==> config.mk <==
export PLATFORM = asap7
export DESIGN_NAME = pe_load_sequencer
export DESIGN_NICKNAME = d
export VERILOG_FILES = /design/src/rtl/pe_pkg.sv /design/src/rtl/pe_beat_counter.sv /design/src/rtl/pe_load_sequencer.sv
export SDC_FILE = /design/constraint.sdc
export NUM_CORES = 1
export LEC_CHECK = 0
export ABC_AREA = 1
export BUFFER_PORTS_ARGS = -buffer_cell BUFx2_ASAP7_75t_R
export CORE_UTILIZATION = 59
export CORNER = TC
export CTS_BUF_LIST = BUFx4_ASAP7_75t_R BUFx8_ASAP7_75t_R BUFx16f_ASAP7_75t_R
export DETAILED_ROUTE_END_ITERATION = 8
export GPL_ROUTABILITY_DRIVEN = 0
export PLACE_DENSITY = 0.88
export SYNTH_ARGS = -nofsm -noshare
export SYNTH_HDL_FRONTEND = slang
export SYNTH_SLANG_ARGS = --single-unit
==> constraint.sdc <==
# times in ps, capacitances in fF
create_clock -name clk -period 667 [get_ports clk]
set_input_delay 100.05 -clock clk [delete_from_list [all_inputs] [get_ports clk]]
set_output_delay 100.05 -clock clk [all_outputs]
set_load 0.5 [all_outputs]
==> src/rtl/pe_pkg.sv <==
// Shared types and constants for the PE load sequencer: FSM state encoding,
// GLB stream select codes, default PE config field widths and phase ordering.
package pe_pkg;

  typedef enum logic [2:0] {
    ST_IDLE   = 3'd0,
    ST_CFG    = 3'd1,
    ST_FILTER = 3'd2,
    ST_IFMAP  = 3'd3,
    ST_IPSUM  = 3'd4,
    ST_DRAIN  = 3'd5,
    ST_DONE   = 3'd6
  } pe_state_e;

  localparam logic [1:0] SRC_SEL_FILTER = 2'd0;
  localparam logic [1:0] SRC_SEL_IFMAP  = 2'd1;
  localparam logic [1:0] SRC_SEL_IPSUM  = 2'd2;
  localparam logic [1:0] SRC_SEL_NONE   = 2'd3;

  localparam int DEF_CONFIG_Q_BIT = 2;
  localparam int DEF_CONFIG_P_BIT = 5;
  localparam int DEF_CONFIG_U_BIT = 4;
  localparam int DEF_CONFIG_S_BIT = 4;
  localparam int DEF_CONFIG_F_BIT = 12;
  localparam int DEF_CONFIG_W_BIT = 12;

  // First stream phase after cur whose beat count is nonzero; DRAIN when none remain.
  function automatic pe_state_e next_phase(input pe_state_e cur, input logic nz_f,
                                           input logic nz_i, input logic nz_p);
    next_phase = ST_DRAIN;
    if (cur == ST_CFG && nz_f)
      next_phase = ST_FILTER;
    else if ((cur == ST_CFG || cur == ST_FILTER) && nz_i)
      next_phase = ST_IFMAP;
    else if (cur != ST_IPSUM && nz_p)
      next_phase = ST_IPSUM;
  endfunction

endpackage

==> src/rtl/pe_beat_counter.sv <==
// Saturating beat counter with compare-equal flags: last when one beat remains
// before the limit, full when the limit has been reached.
module pe_beat_counter #(
  parameter int CNT_BIT = 16
) (
  input  logic               clk,
  input  logic               rst,
  input  logic               i_clear,
  input  logic               i_inc,
  input  logic [CNT_BIT-1:0] i_limit,
  output logic [CNT_BIT-1:0] o_count,
  output logic               o_last,
  output logic               o_full
);

  localparam logic [CNT_BIT-1:0] ONE = {{(CNT_BIT-1){1'b0}}, 1'b1};

  logic [CNT_BIT-1:0] r_count;

  always_ff @(posedge clk or negedge rst) begin
    if (!rst)
      r_count <= '0;
    else if (i_clear)
      r_count <= '0;
    else if (i_inc && !o_full)
      r_count <= r_count + ONE;
  end

  assign o_count = r_count;
  assign o_full  = (r_count == i_limit);
  assign o_last  = (r_count == (i_limit - ONE));

endmodule

==> src/rtl/pe_load_sequencer.sv <==
// Per-PE load controller: programs the PE config, streams filter/ifmap/ipsum beats
// from the shared GLB read stream into the PE, and forwards PE opsum beats to the GLB.
module pe_load_sequencer
  import pe_pkg::*;
#(
  parameter int DATA_SIZE    = 8,
  parameter int FILTER_NUM   = 4,
  parameter int CNT_BIT      = 16,
  parameter int CONFIG_Q_BIT = DEF_CONFIG_Q_BIT,
  parameter int CONFIG_P_BIT = DEF_CONFIG_P_BIT,
  parameter int CONFIG_U_BIT = DEF_CONFIG_U_BIT,
  parameter int CONFIG_S_BIT = DEF_CONFIG_S_BIT,
  parameter int CONFIG_F_BIT = DEF_CONFIG_F_BIT,
  parameter int CONFIG_W_BIT = DEF_CONFIG_W_BIT
) (
  input  logic                            clk,
  input  logic                            rst,
  input  logic                            start,
  input  logic [CONFIG_Q_BIT-1:0]         cfg_q,
  input  logic [CONFIG_P_BIT-1:0]         cfg_p,
  input  logic [CONFIG_U_BIT-1:0]         cfg_U,
  input  logic [CONFIG_S_BIT-1:0]         cfg_S,
  input  logic [CONFIG_F_BIT-1:0]         cfg_F,
  input  logic [CONFIG_W_BIT-1:0]         cfg_W,
  input  logic [CNT_BIT-1:0]              n_filter,
  input  logic [CNT_BIT-1:0]              n_ifmap,
  input  logic [CNT_BIT-1:0]              n_ipsum,
  input  logic [CNT_BIT-1:0]              n_opsum,
  output logic                            busy,
  output logic                            done,
  output logic [1:0]                      src_sel,
  input  logic                            src_valid,
  input  logic [FILTER_NUM*DATA_SIZE-1:0] src_data,
  output logic                            src_ready,
  output logic                            snk_valid,
  output logic [DATA_SIZE-1:0]            snk_data,
  input  logic                            snk_ready,
  output logic                            set_info,
  output logic [CONFIG_Q_BIT-1:0]         config_q,
  output logic [CONFIG_P_BIT-1:0]         config_p,
  output logic [CONFIG_U_BIT-1:0]         config_U,
  output logic [CONFIG_S_BIT-1:0]         config_S,
  output logic [CONFIG_F_BIT-1:0]         config_F,
  output logic [CONFIG_W_BIT-1:0]         config_W,
  output logic [FILTER_NUM*DATA_SIZE-1:0] filter,
  output logic                            filter_enable,
  input  logic                            filter_ready,
  output logic [DATA_SIZE-1:0]            ifmap,
  output logic                            ifmap_enable,
  input  logic                            ifmap_ready,
  output logic [DATA_SIZE-1:0]            ipsum,
  output logic                            ipsum_enable,
  input  logic                            ipsum_ready,
  input  logic [DATA_SIZE-1:0]            opsum,
  input  logic                            opsum_enable,
  output logic                            opsum_ready,
  output pe_state_e                       dbg_state,
  output logic [CNT_BIT-1:0]              dbg_in_count,
  output logic [CNT_BIT-1:0]              dbg_op_count,
  output logic [1:0]                      dbg_flags
);

  // Handshake: every stream moves one beat on a posedge where valid and ready are
  // both high; this block only steers valid/ready through, it never buffers data.

  pe_state_e r_state, w_next;

  logic [CONFIG_Q_BIT-1:0] r_cfg_q;
  logic [CONFIG_P_BIT-1:0] r_cfg_p;
  logic [CONFIG_U_BIT-1:0] r_cfg_U;
  logic [CONFIG_S_BIT-1:0] r_cfg_S;
  logic [CONFIG_F_BIT-1:0] r_cfg_F;
  logic [CONFIG_W_BIT-1:0] r_cfg_W;
  logic [CNT_BIT-1:0]      r_n_filter, r_n_ifmap, r_n_ipsum, r_n_opsum;

  logic               w_nz_f, w_nz_i, w_nz_p;
  logic               w_stream, w_active;
  logic               w_in_beat, w_in_last, w_in_full, w_in_clear;
  logic [CNT_BIT-1:0] w_in_limit, w_in_count;
  logic               w_op_beat, w_op_last, w_op_full, w_op_clear;
  logic [CNT_BIT-1:0] w_op_count;

  always_ff @(posedge clk or negedge rst) begin
    if (!rst)
      r_state <= ST_IDLE;
    else
      r_state <= w_next;
  end

  always_ff @(posedge clk or negedge rst) begin
    if (!rst) begin
      r_cfg_q    <= '0;
      r_cfg_p    <= '0;
      r_cfg_U    <= '0;
      r_cfg_S    <= '0;
      r_cfg_F    <= '0;
      r_cfg_W    <= '0;
      r_n_filter <= '0;
      r_n_ifmap  <= '0;
      r_n_ipsum  <= '0;
      r_n_opsum  <= '0;
    end else if (r_state == ST_IDLE && start) begin
      r_cfg_q    <= cfg_q;
      r_cfg_p    <= cfg_p;
      r_cfg_U    <= cfg_U;
      r_cfg_S    <= cfg_S;
      r_cfg_F    <= cfg_F;
      r_cfg_W    <= cfg_W;
      r_n_filter <= n_filter;
      r_n_ifmap  <= n_ifmap;
      r_n_ipsum  <= n_ipsum;
      r_n_opsum  <= n_opsum;
    end
  end

  assign w_nz_f   = |r_n_filter;
  assign w_nz_i   = |r_n_ifmap;
  assign w_nz_p   = |r_n_ipsum;
  assign w_stream = (r_state == ST_FILTER) || (r_state == ST_IFMAP) || (r_state == ST_IPSUM);
  assign w_active = (r_state != ST_IDLE) && (r_state != ST_DONE);

  always_comb begin
    w_in_limit = '0;
    case (r_state)
      ST_FILTER: w_in_limit = r_n_filter;
      ST_IFMAP:  w_in_limit = r_n_ifmap;
      ST_IPSUM:  w_in_limit = r_n_ipsum;
      default:   w_in_limit = '0;
    endcase
  end

  always_comb begin
    w_next        = r_state;
    src_sel       = SRC_SEL_NONE;
    src_ready     = 1'b0;
    filter        = '0;
    filter_enable = 1'b0;
    ifmap         = '0;
    ifmap_enable  = 1'b0;
    ipsum         = '0;
    ipsum_enable  = 1'b0;
    w_in_beat     = 1'b0;
    case (r_state)
      ST_IDLE: if (start) w_next = ST_CFG;
      ST_CFG:  w_next = next_phase(ST_CFG, w_nz_f, w_nz_i, w_nz_p);
      ST_FILTER: begin
        src_sel       = SRC_SEL_FILTER;
        filter        = src_data;
        filter_enable = src_valid;
        src_ready     = filter_ready;
        w_in_beat     = src_valid & filter_ready;
        if (w_in_beat && w_in_last) w_next = next_phase(ST_FILTER, w_nz_f, w_nz_i, w_nz_p);
      end
      ST_IFMAP: begin
        src_sel      = SRC_SEL_IFMAP;
        ifmap        = src_data[DATA_SIZE-1:0];
        ifmap_enable = src_valid;
        src_ready    = ifmap_ready;
        w_in_beat    = src_valid & ifmap_ready;
        if (w_in_beat && w_in_last) w_next = next_phase(ST_IFMAP, w_nz_f, w_nz_i, w_nz_p);
      end
      ST_IPSUM: begin
        src_sel      = SRC_SEL_IPSUM;
        ipsum        = src_data[DATA_SIZE-1:0];
        ipsum_enable = src_valid;
        src_ready    = ipsum_ready;
        w_in_beat    = src_valid & ipsum_ready;
        if (w_in_beat && w_in_last) w_next = ST_DRAIN;
      end
      ST_DRAIN: if (w_op_full) w_next = ST_DONE;
      ST_DONE:  w_next = ST_IDLE;
      default:  w_next = ST_IDLE;
    endcase
  end

  // The phase counter restarts at the end of every phase so each phase counts from 0.
  assign w_in_clear = !w_stream || (w_in_beat && w_in_last);

  pe_beat_counter #(.CNT_BIT(CNT_BIT)) u_in_cnt (
    .clk     (clk),
    .rst     (rst),
    .i_clear (w_in_clear),
    .i_inc   (w_in_beat),
    .i_limit (w_in_limit),
    .o_count (w_in_count),
    .o_last  (w_in_last),
    .o_full  (w_in_full)
  );

  // Opsum beats are accepted from CFG through DRAIN until n_opsum have been taken.
  assign snk_valid   = w_active & opsum_enable & ~w_op_full;
  assign opsum_ready = w_active & snk_ready & ~w_op_full;
  assign snk_data    = w_active ? opsum : '0;
  assign w_op_beat   = opsum_enable & opsum_ready;
  assign w_op_clear  = (r_state == ST_IDLE);

  pe_beat_counter #(.CNT_BIT(CNT_BIT)) u_op_cnt (
    .clk     (clk),
    .rst     (rst),
    .i_clear (w_op_clear),
    .i_inc   (w_op_beat),
    .i_limit (r_n_opsum),
    .o_count (w_op_count),
    .o_last  (w_op_last),
    .o_full  (w_op_full)
  );

  assign busy     = (r_state != ST_IDLE);
  assign done     = (r_state == ST_DONE);
  assign set_info = (r_state == ST_CFG);
  assign config_q = r_cfg_q;
  assign config_p = r_cfg_p;
  assign config_U = r_cfg_U;
  assign config_S = r_cfg_S;
  assign config_F = r_cfg_F;
  assign config_W = r_cfg_W;

  assign dbg_state    = r_state;
  assign dbg_in_count = w_in_count;
  assign dbg_op_count = w_op_count;
  assign dbg_flags    = {w_in_full, w_op_last};

endmodule

# Yosys cells after proc, flatten, opt, wreduce, memory -nomap -nowiden
# Index checks and enable logic that the tools add are counted.
dict set report classes {
  add_sub_neg 4
  eq_ne 16
  n_mux 24
  n_bitwise 9
  reduce_logical 22
}
# operator count
set op_table {}
lappend op_table {{$eq A16 B16 Y1} 4}
lappend op_table {{$mux W16} 4}
lappend op_table {{$pmux W16 S3} 1}
lappend op_table {{$reduce_or A16 Y1} 3}
lappend op_table {{$add A16 B1 Y16 const B} 2}
lappend op_table {{$mux W32} 1}
lappend op_table {{$sub A16 B1 Y16 const B} 2}
lappend op_table {{$mux W8} 3}
lappend op_table {{$mux W3} 7}
lappend op_table {{$pmux W3 S6} 1}
lappend op_table {{$eq A3 B3 Y1 const B} 3}
lappend op_table {{$and A1 B1 Y1} 8}
lappend op_table {{$logic_and A1 B1 Y1} 8}
lappend op_table {{$ne A2 B1 Y1 const B} 4}
lappend op_table {{$eq A3 B2 Y1 const B} 2}
lappend op_table {{$pmux W1 S3} 2}
lappend op_table {{$pmux W2 S3} 1}
lappend op_table {{$reduce_and A5 Y1} 1}
lappend op_table {{$mux W1} 4}
lappend op_table {{$reduce_bool A2 Y1} 2}
lappend op_table {{$eq A3 B1 Y1 const B} 1}
lappend op_table {{$logic_not A1 Y1} 3}
lappend op_table {{$logic_not A3 Y1} 1}
lappend op_table {{$logic_or A1 B1 Y1} 3}
lappend op_table {{4 further kinds} 4}
dict set report totals {
  regBits 138
  inputBits 152
  word_cells 88
}

# Depth between registers and ports, before layout
# Gate-level depths: netlist (run 1).
dict set report depth {
  word_depth 8
  mapped_depth 19
  depth_no_buf 18
}

# Cells and area by module
# Synthesis (run 1) repeated with hierarchy kept, for this count alone.
dict set report unflattened {
  hier_cells 1113
  hier_area_um2 142.490
}
# module n_inst cells_per_inst area_each_um2 seq_area_each_um2
set modules_own_cells {}
lappend modules_own_cells {pe_load_sequencer 1 637 85.220 40.182}
lappend modules_own_cells {pe_beat_counter 2 238 28.635 6.065}

# Worst setup path before layout (run 1)
# OpenSTA, ideal clock, no wires.
dict set report synth_timing {
  kind {register to register}
  startpoint {register r_state[2], in the netlist dbg_state[2]}
  endpoint {register u_in_cnt.r_count[15], in the netlist u_in_cnt.o_count[15]}
  setup_time_ps 18.9
  t_arrival_ps 459.5
  slack_ps 188.5
  stages_incl_launch_ff 18
  period_less_slack_ps 478.5
  cell_sequence {DFFASRHQNx1 BUFx12f INVx6 NOR2x2 BUFx12f NAND2x2 NOR2x1 NOR2x1 NAND2x1 XOR2x2 AND4x1 NAND3x1 OAI21x1 INVx4 NAND2x2 NOR2x1 XOR2x2 NOR2x2}
}
dict set report synth_between {
  elab_chain_len 7
  word_cells_on_any_way 17
  classes_between {1 x add/sub; 5 x eq/ne; 3 x mux; 8 x reduce/logical}
}
# element line
set synth_rtl {}
lappend synth_rtl {{from (decl)} pe_load_sequencer.sv:66} ;# pe_state_e r_state, w_next;
lappend synth_rtl {{from (signal assigned)} pe_load_sequencer.sv:87} ;# r_state <= w_next;
lappend synth_rtl {{$eq A3 B3 Y1 / $eq A3 B2 Y1 (equally long branches)} {pe_load_sequencer.sv:119, pe_load_sequencer.sv:124, pe_load_sequencer.sv:143}}
lappend synth_rtl {{$pmux W16 S3} pe_load_sequencer.sv:124} ;# case (r_state)
lappend synth_rtl {{$sub A16 B1 Y16} pe_beat_counter.sv:31} ;# assign o_last = (r_count == (i_limit - ONE));
lappend synth_rtl {{$eq A16 B16 Y1} pe_beat_counter.sv:31}
lappend synth_rtl {{$logic_and A1 B1 Y1} pe_load_sequencer.sv:177} ;# assign w_in_clear = !w_stream || (w_in_beat && w_in_last);
lappend synth_rtl {{$logic_or A1 B1 Y1} pe_load_sequencer.sv:177}
lappend synth_rtl {{$mux W16 / $reduce_bool A2 Y1 (equally long branches)} n/a}
lappend synth_rtl {{to (signal assigned)} pe_beat_counter.sv:26} ;# r_count <= r_count + ONE;
lappend synth_rtl {{to (decl)} pe_beat_counter.sv:18} ;# logic [CNT_BIT-1:0] r_count;
# Several ways; a longest one is shown, not always the timed one.
# A chain may end at the register's enable or synchronous reset.

# Worst setup path after layout (run 1)
dict set report layout_timing {
  startpoint {register r_state[2], in the netlist dbg_state[2]}
  endpoint {output port dbg_flags[1]}
}
dict set report layout_between {
  elab_chain_len 3
  word_cells_on_any_way 5
  classes_between {4 x eq/ne; 1 x mux}
}
# element line
set layout_rtl {}
lappend layout_rtl {{$eq A3 B3 Y1 / $eq A3 B2 Y1 (equally long branches)} pe_load_sequencer.sv:124}
lappend layout_rtl {{$pmux W16 S3 (*)} pe_load_sequencer.sv:124}
lappend layout_rtl {{$eq A16 B16 Y1 (*)} pe_beat_counter.sv:30} ;# assign o_full = (r_count == i_limit);
lappend layout_rtl {{to (decl)} pe_load_sequencer.sv:60} ;# output logic [1:0] dbg_flags
# Every way passes the cells marked *; elsewhere a longest branch is shown, timed or not.

==> impl_metrics.env, run 1 <==
export IMPL_finalSetupViolCount=0
export IMPL_slew_viol_final=0
export IMPL_synth_top_area_share=0.367
export IMPL_cts_hold_buf=0
export IMPL_wl_m3_um=1660
export IMPL_ios=295
export IMPL_wl_um=3480
export IMPL_tritoncts="built"
export IMPL_syn_avg_cell_area_um2=0.129
export IMPL_seqPwrFrac=0.238
export IMPL_grt_pass1_vias=10700
export IMPL_clockPowerShare=0.178
export IMPL_power_total_uw=1740
export IMPL_crit_type="reg2out"
export IMPL_p_int_uw=967
export IMPL_synthTopCellsByCount="INVx1 (161), DFFASRHQNx1 (138), AND3x1 (134), NAND2x1 (127), NOR2x1 (103)"
export IMPL_grt_max_degree=127
export IMPL_initial_utilization=0.598
export IMPL_min_path_cells=2
export IMPL_endpoint_kind="output port"
export IMPL_first_pass_iters=6
export IMPL_crit_top_cell="NOR2x1"
export IMPL_cts_made_buffers=17
export IMPL_fillers=1167
export IMPL_routedWlPerCell_um=2.12
export IMPL_synth_most_common_cell="INVx1"
export IMPL_wl_m4_um=592
export IMPL_min_from="n_opsum[13]"
export IMPL_arrival_ps=542
export IMPL_reg2reg_to="u_in_cnt.o_count[11]$_DFFE_PN0P_"
export IMPL_synth_cell_types=39
export IMPL_switching_share=0.443
export IMPL_cp_startpoint="dbg_state[2]$_DFFE_PN0P_"
export IMPL_path_cells="INVx6 > NOR2x2 > NAND2x2 > NOR2x1 > NOR2x1 > NAND2x1 > XOR2x2 > NAND2x1 > NOR3x1 > NAND3x1 > NOR2x1 > BUFx2"
export IMPL_drc_errors=0
export IMPL_cpPeakStageDelay_ps=102
export IMPL_synthFlopType="DFFASRHQNx1"
export IMPL_cp_top_family="simple AND/OR/NAND/NOR gates"
export IMPL_ant_nets=0
export IMPL_overflow=0
export IMPL_yosys_register_bits=138
export IMPL_worst_pin_slew_ps=291
export IMPL_clock_sinks=138
export IMPL_slew_limit_headroom=0.0914
export IMPL_synth_largest_area_cell="DFFASRHQNx1"
export IMPL_dieArea_um2=308
export IMPL_p_sw_uw=768
export IMPL_pwr_density_cell_nw_per_um2=9800
export IMPL_vias_per_cell=6.87
export IMPL_critPathBufInv=2
export IMPL_num_vias=11300
export IMPL_critPathRequiredTime_ps=567
export IMPL_rsz0062_at_grt="false"
export IMPL_min_to="r_n_opsum[13]$_DFFE_PN0P_"
export IMPL_synthToLayoutAreaGrowth_pct=24.0
export IMPL_syn_area_um2=143
export IMPL_slowest_stage="DFFASRHQNx1"
export IMPL_path_clk_slew_ps=15
export IMPL_htreeDepth=4
export IMPL_r2r_start="dbg_state[2]$_DFFE_PN0P_"
export IMPL_clock_fmax_ghz=1.56
export IMPL_clock_latency_ps=108
export IMPL_setup_tns_final_ps=0
export IMPL_io_buffers=294
export IMPL_cts_max_path_buffers=2
export IMPL_status="finished, final reports clean"
export IMPL_drtIter0Drc=267
export IMPL_post_dp_hpwl_um=2700
export IMPL_ys_warn_count=1
export IMPL_wl_m2_um=1070
export IMPL_worst_ir_drop_vdd_v=0.00445
export IMPL_cts_setup_buffers=0
export IMPL_grt_first_pass_wirelength_um=5360
export IMPL_reg2reg_depth=15
export IMPL_start_kind="flip-flop"
export IMPL_nets=1666
export IMPL_yosysSeqAreaShare=0.367
export IMPL_reg2reg_slack_ps=54
export IMPL_drive_gt1_frac=0.332
export IMPL_ys_top_cells_by_area="DFFASRHQNx1 (37%), AND3x1 (8.2%), NAND2x1 (7.8%)"
export IMPL_syn_inst=1107
export IMPL_root_buffer="BUFx4"
export IMPL_core_um2=239
export IMPL_hp_class="in2reg"
export IMPL_p_leak_uw=0.134
export IMPL_grt_total_usage=0.136
export IMPL_die_y_um=17.6
export IMPL_pwr_share_comb=0.584
export IMPL_fin_skew_ps=7.79
export IMPL_cts_repair_resize_count=0
export IMPL_antenna_cells=0
export IMPL_placementRows=57
export IMPL_worstPathMaxFanout=19
export IMPL_fin_crit_ps=642
export IMPL_fin_crit_sh=0.963
export IMPL_async_reset_ff_frac=1.00
export IMPL_max_cap_violations=0
export IMPL_finalHoldViolCount=0
export IMPL_die_w_um=17.6
==> layout by cell type, fill, tap and decap left out, types with 14 or more instances in the layout <==
cell,n
XNOR2x2,16
NOR2x1,103
NAND3x1,42
OA21x2,34
XOR2x2,43
AND3x1,134
BUFx16f,16
TIEHIx1,138
NOR3x1,14
NAND2x1,127
BUFx2,293
DFFASRHQNx1,138
AO21x1,96
NOR2x2,21
OAI21x1,22
AND2x2,37
INVx1,161
==> cell families after synthesis <==
logic type      share of synthesized area
compound gates                      0.120
xor+xnor                           0.0663
buf+inv                            0.0849
flops                               0.367
other cells                      0.000306
simple gates                        0.362
==> per-stage QoR <==
| step | hold WS, ps | area, µm² | std cells | utilization | worst slack, ps |
|---|---|---|---|---|---|
| 5_1_grt | 11.7 | 177 | 1640 | 0.742 | 9.74 |
| 4_1_cts | 13.2 | 177 | 1640 | 0.742 | 27.3 |
| 3_3_place_gp | 65.2 | 170 | 1609 | 0.713 | 76.4 |
| 3_5_place_dp | 65.6 | 170 | 1609 | 0.713 | 63.9 |
| 2_1_floorplan | 60.6 | 149 | 1244 | - | 189 |
| 6_report | 14.5 | 177 | 1640 | 0.742 | 24.8 |
==> worst register-to-register path, delay by kind of cell, from the launching register on <==
| kind | cells | stage delay, ps |
|---|---|---|
| DFF | 1 | 103 |
| buffers and inverters | 3 | 84 |
| AOI/OAI and AO/OA | 1 | 78 |
| xor gates and xnor gates | 1 | 37 |
| and+or+nand+nor | 10 | 291 |
==> power by group through the flow <==
stage	sequential, µW	combinational, µW	clock [µW]
2_1_floorplan	400	858	0
3_3_place_gp	415	986	0
3_5_place_dp	416	999	0
4_1_cts	413	1010	310
5_1_grt	418	1050	319
6_report	413	1010	308
==> final cells by class <==
class	count	area, µm²	share of cell area
multi-input cells	748	78.3	0.442
flip-flops and latches	138	52.3	0.296
repair buffers	305	22.6	0.128
inverters	166	7.45	0.0421
tie cells	138	6.04	0.0341
clock buffers	19	5.51	0.0311
well taps	114	3.32	0.0188
clock inverters	12	1.55	0.00873
==> sequential cells by signal, indices dropped and copies added, names as in the netlist <==
name / flops
u_op_cnt.o_count: 16
r_n_ipsum: 16
u_in_cnt.o_count: 16
dbg_state: 3
r_n_opsum: 16
config_S: 4
config_F: 12
config_q: 2
config_U: 4
r_n_ifmap: 16
config_p: 5
config_W: 12
r_n_filter: 16
==> how the worst max path moves through the flow <==
stage                                  endpoint  slack [ps]  cells past startpoint
2_1_floorplan  u_in_cnt.o_count[15]$_DFFE_PN0P_         189                     17
3_3_place_gp    u_in_cnt.o_count[3]$_DFFE_PN0P_          76                     15
3_5_place_dp    u_in_cnt.o_count[1]$_DFFE_PN0P_          64                     15
4_1_cts                            dbg_flags[1]          27                     12
5_1_grt                            dbg_flags[1]          10                     12
6_report                           dbg_flags[1]          25                     12
==> per-layer routing <==
metal,share of wire,track usage,vias to the layer above
M1,-,-,4218
M2,0.31,0.281,5972
M3,0.48,0.273,922
M4,0.17,0.0735,162
M5,0.045,0.0410,0
M6,0,0,0
M7,0,0,-
Power figures use the tool's default switching activity.
==> run 2, diff against run 1 <==
--- a/config.mk
+++ b/config.mk
@@ -5,14 +5,13 @@
 export SDC_FILE = /design/constraint.sdc
 export NUM_CORES = 1
 export LEC_CHECK = 0
-export ABC_AREA = 1
 export BUFFER_PORTS_ARGS = -buffer_cell BUFx2_ASAP7_75t_R
-export CORE_UTILIZATION = 59
+export CORE_UTILIZATION = 57
 export CORNER = TC
 export CTS_BUF_LIST = BUFx4_ASAP7_75t_R BUFx8_ASAP7_75t_R BUFx16f_ASAP7_75t_R
 export DETAILED_ROUTE_END_ITERATION = 8
 export GPL_ROUTABILITY_DRIVEN = 0
-export PLACE_DENSITY = 0.88
+export PLACE_DENSITY = 0.87
 export SYNTH_ARGS = -nofsm -noshare
 export SYNTH_HDL_FRONTEND = slang
 export SYNTH_SLANG_ARGS = --single-unit
==> run 2 against run 1 <==
Effect of this change:
- maximum frequency grew 4.1%
- clock power grew 5%
- routed wire length shrank 16%
- critical endpoint is now dbg_flags[0]
- largest cell class unchanged
==> impl_metrics.env, run 2 <==
export IMPL_status="finished, final reports clean"
export IMPL_path_cells="AND4x1 > AND3x1 > AND3x1 > AND4x1 > AND3x1 > XOR2x2 > OA211x2 > OA21x2 > OA21x2 > BUFx2"
export IMPL_fin_ws_ps=50.2
export IMPL_syn_inst=892
export IMPL_fillers=1044
export IMPL_pwr_density_cell_nw_per_um2=4780
export IMPL_final_common_cell="BUFx2"
export IMPL_yosys_register_bits=138
export IMPL_final_util=0.758
export IMPL_root_buffer="BUFx4"
export IMPL_synth_simple_area_share=0.265
export IMPL_drtIter0Drc=242
export IMPL_cts_setup_buffers=0
export IMPL_num_vias=9703
export IMPL_die_w_um=16.7
export IMPL_grt_max_degree=73
export IMPL_clock_fmax_ghz=1.62
export IMPL_grt_pass1_vias=8919
export IMPL_rsz0062_at_grt="false"
export IMPL_arrival_ps=517
export IMPL_grt_total_usage=0.126
export IMPL_synthTopCellsByCount="DFFASRHQNx1 (138), AO21x1 (134), NOR2x1 (110), INVx1 (96), AND2x2 (74)"
export IMPL_synth_most_common_cell="DFFASRHQNx1"
export IMPL_start_kind="flip-flop"
export IMPL_core_um2=209
export IMPL_cts_repair_resize_count=0
export IMPL_synth_xor_area_frac=0.0685
export IMPL_fin_crit_sh=0.925
export IMPL_post_dp_hpwl_um=2310
export IMPL_die_y_um=16.7
export IMPL_antenna_cells=0
export IMPL_layout_common_cells="BUFx2 (293), DFFASRHQNx1 (138), TIEHIx1 (138)"
export IMPL_place_ws_ps=102
export IMPL_finalHoldViolCount=0
export IMPL_overflow=0
export IMPL_worst_pin_slew_ps=250
export IMPL_first_pass_iters=4
export IMPL_critPathBufInv=1
export IMPL_slew_limit_headroom=0.217
export IMPL_synthToLayoutAreaGrowth_pct=29.3
export IMPL_cts_max_path_buffers=2
export IMPL_io_buffers=294
export IMPL_synth_adder_area_share=0
export IMPL_ios=295
export IMPL_synth_compound_area_frac=0.167
export IMPL_htreeDepth=4
export IMPL_synth_cell_types=41
export IMPL_crit_type="reg2out"
export IMPL_ys_warn_count=1
export IMPL_cpPeakStageDelay_ps=87
export IMPL_holdWs_ps=8.13
export IMPL_crit_top_cell="AND3x1"
export IMPL_nets=1452
export IMPL_wl_m3_um=1320
export IMPL_p_leak_uw=0.118
export IMPL_routedWlPerCell_um=2.07
export IMPL_drive_gt1_frac=0.398
export IMPL_setup_tns_final_ps=0
export IMPL_cp_top_family="simple AND/OR/NAND/NOR gates"
export IMPL_critPathRequiredTime_ps=567
export IMPL_final_cell_area_um2=158
export IMPL_ys_top_cells_by_area="DFFASRHQNx1 (43%), AO21x1 (9.6%), NOR2x1 (7.9%)"
export IMPL_syn_avg_cell_area_um2=0.137
export IMPL_slowest_stage="DFFASRHQNx1"
export IMPL_clock_sinks=138
export IMPL_drc_errors=0
export IMPL_cts_made_buffers=17
export IMPL_fin_crit_ps=617
export IMPL_slew_viol_final=0
export IMPL_synth_comb_area_leader="simple AND/OR/NAND/NOR gates"
export IMPL_endpoint_kind="output port"
export IMPL_synth_top_area_share=0.427
export IMPL_worst_ir_drop_vdd_v=0.00260
export IMPL_async_reset_ff_frac=1.00
export IMPL_clock_latency_ps=107
export IMPL_syn_area_um2=122
export IMPL_wl_m2_um=1050
export IMPL_hp_class="in2async"
export IMPL_vias_per_cell=6.84
export IMPL_cts_hold_buf=0
export IMPL_grt_first_pass_wirelength_um=4560
export IMPL_place_area_um2=150
export IMPL_tritoncts="built"
export IMPL_synthFlopType="DFFASRHQNx1"
export IMPL_max_cap_violations=0
export IMPL_path_clk_slew_ps=17
export IMPL_placementRows=53
export IMPL_finalSetupViolCount=0
export IMPL_ant_nets=0
export IMPL_yosysSeqAreaShare=0.427
export IMPL_initial_utilization=0.587
export IMPL_wl_m4_um=437
export IMPL_wl_um=2940
export IMPL_fin_skew_ps=7.59
export IMPL_worstPathMaxFanout=7
export IMPL_dieArea_um2=277
export IMPL_synth_largest_area_cell="DFFASRHQNx1"
run 2: cell count changes after synthesis, sizes merged, moves of 16 or more:
| cell | change |
|---|---|
| OA22 | +16 |
| XOR2 | -41 |
| INV | -67 |
| XNOR2 | +34 |
| NAND3 | -43 |
| NAND2 | -114 |
| OA21 | -25 |
| AND3 | -73 |
| AND2 | +44 |
| AO21 | +38 |
run 2: layout make-up:
cell class | instances | area (µm²) | area share
Multi-Input combinational cell | 602 | 61.3 | 0.388
Sequential cell | 138 | 52.3 | 0.331
Timing Repair Buffer | 304 | 22.7 | 0.143
Tie cell | 138 | 6.04 | 0.0382
Clock buffer | 17 | 5.23 | 0.0331
Inverter | 99 | 4.42 | 0.0279
Clock inverter | 15 | 3.09 | 0.0195
Tap cell | 106 | 3.09 | 0.0195
run 2: final timing paths:
check                                         start                          endpoint  slack (ps)  cells after the start
hold / removal                                  rst          config_W[10]$_DFFE_PN0P_           8                      1
max in group asynchronous                       rst         r_n_filter[3]$_DFFE_PN0P_         497                      2
hold reg to reg            config_F[11]$_DFFE_PN0P_          config_F[11]$_DFFE_PN0P_          77                      2
min in group clk                           cfg_F[4]           config_F[4]$_DFFE_PN0P_          12                      2
setup reg to reg           dbg_state[1]$_DFFE_PN0P_  u_in_cnt.o_count[14]$_DFFE_PN0P_          89                     11
setup / recovery           r_n_opsum[1]$_DFFE_PN0P_                      dbg_flags[0]          50                     10
run 2: layer usage:
metal,track usage,vias to the layer above,part of all wire
M1,-,3656,-
M2,0.289,5092,0.36
M3,0.233,813,0.45
M4,0.0642,142,0.15
M5,0.0397,0,0.044
M6,0,0,0
M7,0,-,0
run 2: cells by family after synthesis:
logic type	count (synthesis)
other cells	1
compound gates	202
flops	138
simple gates	348
buf+inv	151
xor+xnor	52
run 2: worst reg2reg max path, stage by stage (launching register included):
cell and delay, ps:
DFFASRHQNx1 105, INVx5 21, AND2x4 33, INVx2 41, OA22x2 50, AND5x2 50, AND4x1 34, XNOR2x2 36
OR4x1 38, OR4x1 50, OA22x2 56, OA211x2 57
run 2: through the flow:
step / instances / power (µW)
2_1_floorplan: 1029 / 378
3_3_place_gp: 1387 / 433
3_5_place_dp: 1387 / 435
4_1_cts: 1419 / 757
5_1_grt: 1419 / 776
6_report: 1419 / 755
run 2: where the power goes:
group          switching, µW  leakage, µW  total, µW  internal [µW]
logic                   72.8       0.0823        178            105
registers               31.5       0.0248        256            224
clock network            136       0.0106        322            186
total                    240        0.118        755            515
==> run 3, diff against run 2 <==
--- a/config.mk
+++ b/config.mk
@@ -6,12 +6,14 @@
 export NUM_CORES = 1
 export LEC_CHECK = 0
 export BUFFER_PORTS_ARGS = -buffer_cell BUFx2_ASAP7_75t_R
-export CORE_UTILIZATION = 57
+export CORE_UTILIZATION = 58
 export CORNER = TC
 export CTS_BUF_LIST = BUFx4_ASAP7_75t_R BUFx8_ASAP7_75t_R BUFx16f_ASAP7_75t_R
 export DETAILED_ROUTE_END_ITERATION = 8
 export GPL_ROUTABILITY_DRIVEN = 0
-export PLACE_DENSITY = 0.87
+export PLACE_DENSITY = 0.88
 export SYNTH_ARGS = -nofsm -noshare
 export SYNTH_HDL_FRONTEND = slang
+export SYNTH_HIERARCHICAL = 1
+export SYNTH_MINIMUM_KEEP_SIZE = 0
 export SYNTH_SLANG_ARGS = --single-unit
==> run 3 against run 2 <==
Effect of this change:
- global-route usage about the same
- sequential share of layout area decreased by 0.96 points
- clock skew increased by 4.4 ps
- register-to-register slack got worse by 69 ps
- final cell count increased by 4.0%
- maximum frequency decreased by 4.7%
- clock power about the same
- critical path type is now reg2reg
- largest power group is now combinational cells
==> impl_metrics.env, run 3 <==
export IMPL_status="finished, final reports clean"
export IMPL_dieArea_um2=287
export IMPL_path_cells="INVx2 > AND2x2 > INVx1 > BUFx3 > OAI22x1 > OR4x1 > OR4x1 > OR5x1 > INVx1 > OR3x1 > AND4x1 > AND2x2 > NAND2x1 > AO221x1 > AO221x2 > AO221x1 > OA21x2"
export IMPL_synth_cell_types=37
export IMPL_reg2reg_depth=17
export IMPL_antenna_cells=0
export IMPL_min_to="r_n_filter[4]$_DFFE_PN0P_"
export IMPL_fin_crit_sh=0.971
export IMPL_synthFlopType="DFFASRHQNx1"
export IMPL_ys_warn_count=34
export IMPL_min_from="n_filter[4]"
export IMPL_path_clk_slew_ps=15
export IMPL_cts_setup_buffers=0
export IMPL_cts_hold_buf=0
export IMPL_async_reset_ff_frac=1.00
export IMPL_nets=1505
export IMPL_rsz0062_at_grt="false"
export IMPL_dp_cells=1444
export IMPL_crit_type="reg2reg"
export IMPL_synth_largest_area_cell="DFFASRHQNx1"
export IMPL_grt_total_usage=0.126
export IMPL_ios=295
export IMPL_layoutNonFillerInstCount=1476
export IMPL_place_ws_ps=32.7
export IMPL_holdWs_ps=10.5
export IMPL_synthTopCellsByCount="DFFASRHQNx1 (138), AO21x1 (119), INVx1 (112), NOR2x1 (111), AND2x2 (77)"
export IMPL_post_dp_hpwl_um=2370
export IMPL_min_path_cells=2
export IMPL_ant_nets=0
export IMPL_syn_avg_cell_area_um2=0.136
export IMPL_synth_top_area_share=0.405
export IMPL_setup_tns_final_ps=0
export IMPL_ys_top_cells_by_area="DFFASRHQNx1 (40%), AO21x1 (8.0%), NOR2x1 (7.5%)"
export IMPL_final_common_cell="BUFx2"
export IMPL_worst_pin_slew_ps=226
export IMPL_drive_gt1_frac=0.389
export IMPL_endpoint_kind="flip-flop"
export IMPL_io_buffers=294
export IMPL_fin_ws_ps=19.6
export IMPL_fillers=1123
export IMPL_die_w_um=16.9
export IMPL_syn_inst=954
export IMPL_yosysSeqAreaShare=0.405
export IMPL_cpPeakStageDelay_ps=80
export IMPL_fin_skew_ps=12.0
export IMPL_slowest_stage="DFFASRHQNx1"
export IMPL_arrival_ps=742
export IMPL_seq_area_um2=52.3
export IMPL_overflow=0
export IMPL_tritoncts="built"
export IMPL_layout_common_cells="BUFx2 (293), DFFASRHQNx1 (138), TIEHIx1 (138)"
export IMPL_finalSetupViolCount=0
export IMPL_wl_um=3030
export IMPL_grt_max_degree=90
export IMPL_worstPathMaxFanout=10
export IMPL_multi_input_area_um2=65.2
export IMPL_synthToLayoutAreaGrowth_pct=26.0
export IMPL_routedWlPerCell_um=2.05
export IMPL_clock_latency_ps=110
export IMPL_placementRows=55
export IMPL_cts_repair_resize_count=0
export IMPL_die_y_um=16.9
export IMPL_p_leak_uw=0.121
export IMPL_finalHoldViolCount=0
export IMPL_max_cap_violations=0
export IMPL_reg2reg_slack_ps=20
export IMPL_yosys_register_bits=138
export IMPL_synth_most_common_cell="DFFASRHQNx1"
export IMPL_start_kind="flip-flop"
export IMPL_initial_utilization=0.584
export IMPL_syn_area_um2=129
export IMPL_slew_viol_final=0
export IMPL_reg2reg_to="dbg_state[0]$_DFFE_PN0P_"
export IMPL_first_pass_iters=4
export IMPL_grt_first_pass_wirelength_um=4680
export IMPL_clock_fmax_ghz=1.54
export IMPL_worst_ir_drop_vdd_v=0.00336
export IMPL_drtIter0Drc=385
export IMPL_clock_sinks=138
export IMPL_drc_errors=0
export IMPL_core_um2=221
export IMPL_hp_class="in2reg"
export IMPL_vias_per_cell=6.92
export IMPL_slew_limit_headroom=0.295
export IMPL_fin_crit_ps=647
export IMPL_root_buffer="BUFx4"
export IMPL_cts_max_path_buffers=2
export IMPL_pwr_density_cell_nw_per_um2=10000
export IMPL_power_total_uw=1640
export IMPL_num_vias=10200
export IMPL_cts_made_buffers=17
export IMPL_critPathRequiredTime_ps=761
export IMPL_r2r_start="dbg_state[1]$_DFFE_PN0P_"
export IMPL_grt_pass1_vias=9343
export IMPL_htreeDepth=4
[run 3: cell types whose count changed after synthesis, sizes merged, moves of 8 or more]
| cell | delta |
|---|---|
| XOR2 | +28 |
| AND3 | -24 |
| XNOR2 | -22 |
| OA22 | -17 |
| INV | +15 |
| OA211 | +15 |
| OAI21 | +15 |
| OAI22 | +14 |
| BUF | +11 |
| OR5 | +9 |
| AO21 | -8 |
| OR2 | +8 |
| OR4 | +8 |
[run 3: through the flow]
step / util / area, µm²
after floorplan: - / 135
after global placement: 0.699 / 155
after detailed placement: 0.699 / 155
after CTS: 0.736 / 163
after global routing: 0.736 / 163
final: 0.736 / 163
[run 3: worst max-delay path by stage]
stage,to,slack [ps],depth (start not counted),from
floorplan,dbg_state[1]$_DFFE_PN0P_,7,17,dbg_state[2]$_DFFE_PN0P_
global placement,dbg_state[1]$_DFFE_PN0P_,39,16,dbg_state[0]$_DFFE_PN0P_
detailed placement,dbg_state[1]$_DFFE_PN0P_,33,16,dbg_state[1]$_DFFE_PN0P_
CTS,dbg_state[0]$_DFFE_PN0P_,25,16,dbg_state[1]$_DFFE_PN0P_
global route,dbg_state[0]$_DFFE_PN0P_,3,17,dbg_state[1]$_DFFE_PN0P_
finish,dbg_state[0]$_DFFE_PN0P_,20,17,dbg_state[1]$_DFFE_PN0P_
[run 3: area by class of cell]
type                            count  area share
Sequential cell                   138       0.321
Tie cell                          138      0.0371
Inverter                          114      0.0309
Timing Repair Buffer              308       0.141
Multi-Input combinational cell    636       0.400
Tap cell                          110      0.0197
Clock buffer                       18      0.0332
Clock inverter                     14      0.0170
[run 3: logic make-up (layout without fill, tap and decap cells)]
logic type | count (synthesis) | count (layout) | share of synthesized area
buf+inv | 177 | 454 | 0.0905
flops | 138 | 138 | 0.405
simple gates | 359 | 359 | 0.257
xor+xnor | 58 | 58 | 0.0724
other cells | 3 | 138 | 0.00101
compound gates | 219 | 219 | 0.174
[run 3: per-layer routing]
metal  global-route usage  up-vias  wire length (µm)  share of wire
M2                  0.296     5433              1070           0.35
M7                      0        -                 0              0
M5                 0.0410        0               130          0.043
M1                      -     3840                 -              -
M6                      0        0                 0              0
M3                  0.234      820              1360           0.45
M4                 0.0562      127               475           0.16
[run 3: critical path: cells and delay by family (launching register included)]
| kind | cells | cell delay (ps) |
|---|---|---|
| buf+inv | 4 | 118 |
| flops | 1 | 80 |
| compound gates | 5 | 165 |
| simple gates | 8 | 267 |
[run 3: power by group]
part           switching [µW]  internal (µW)
registers                 103            362
clock network             132            189
logic                     400            449
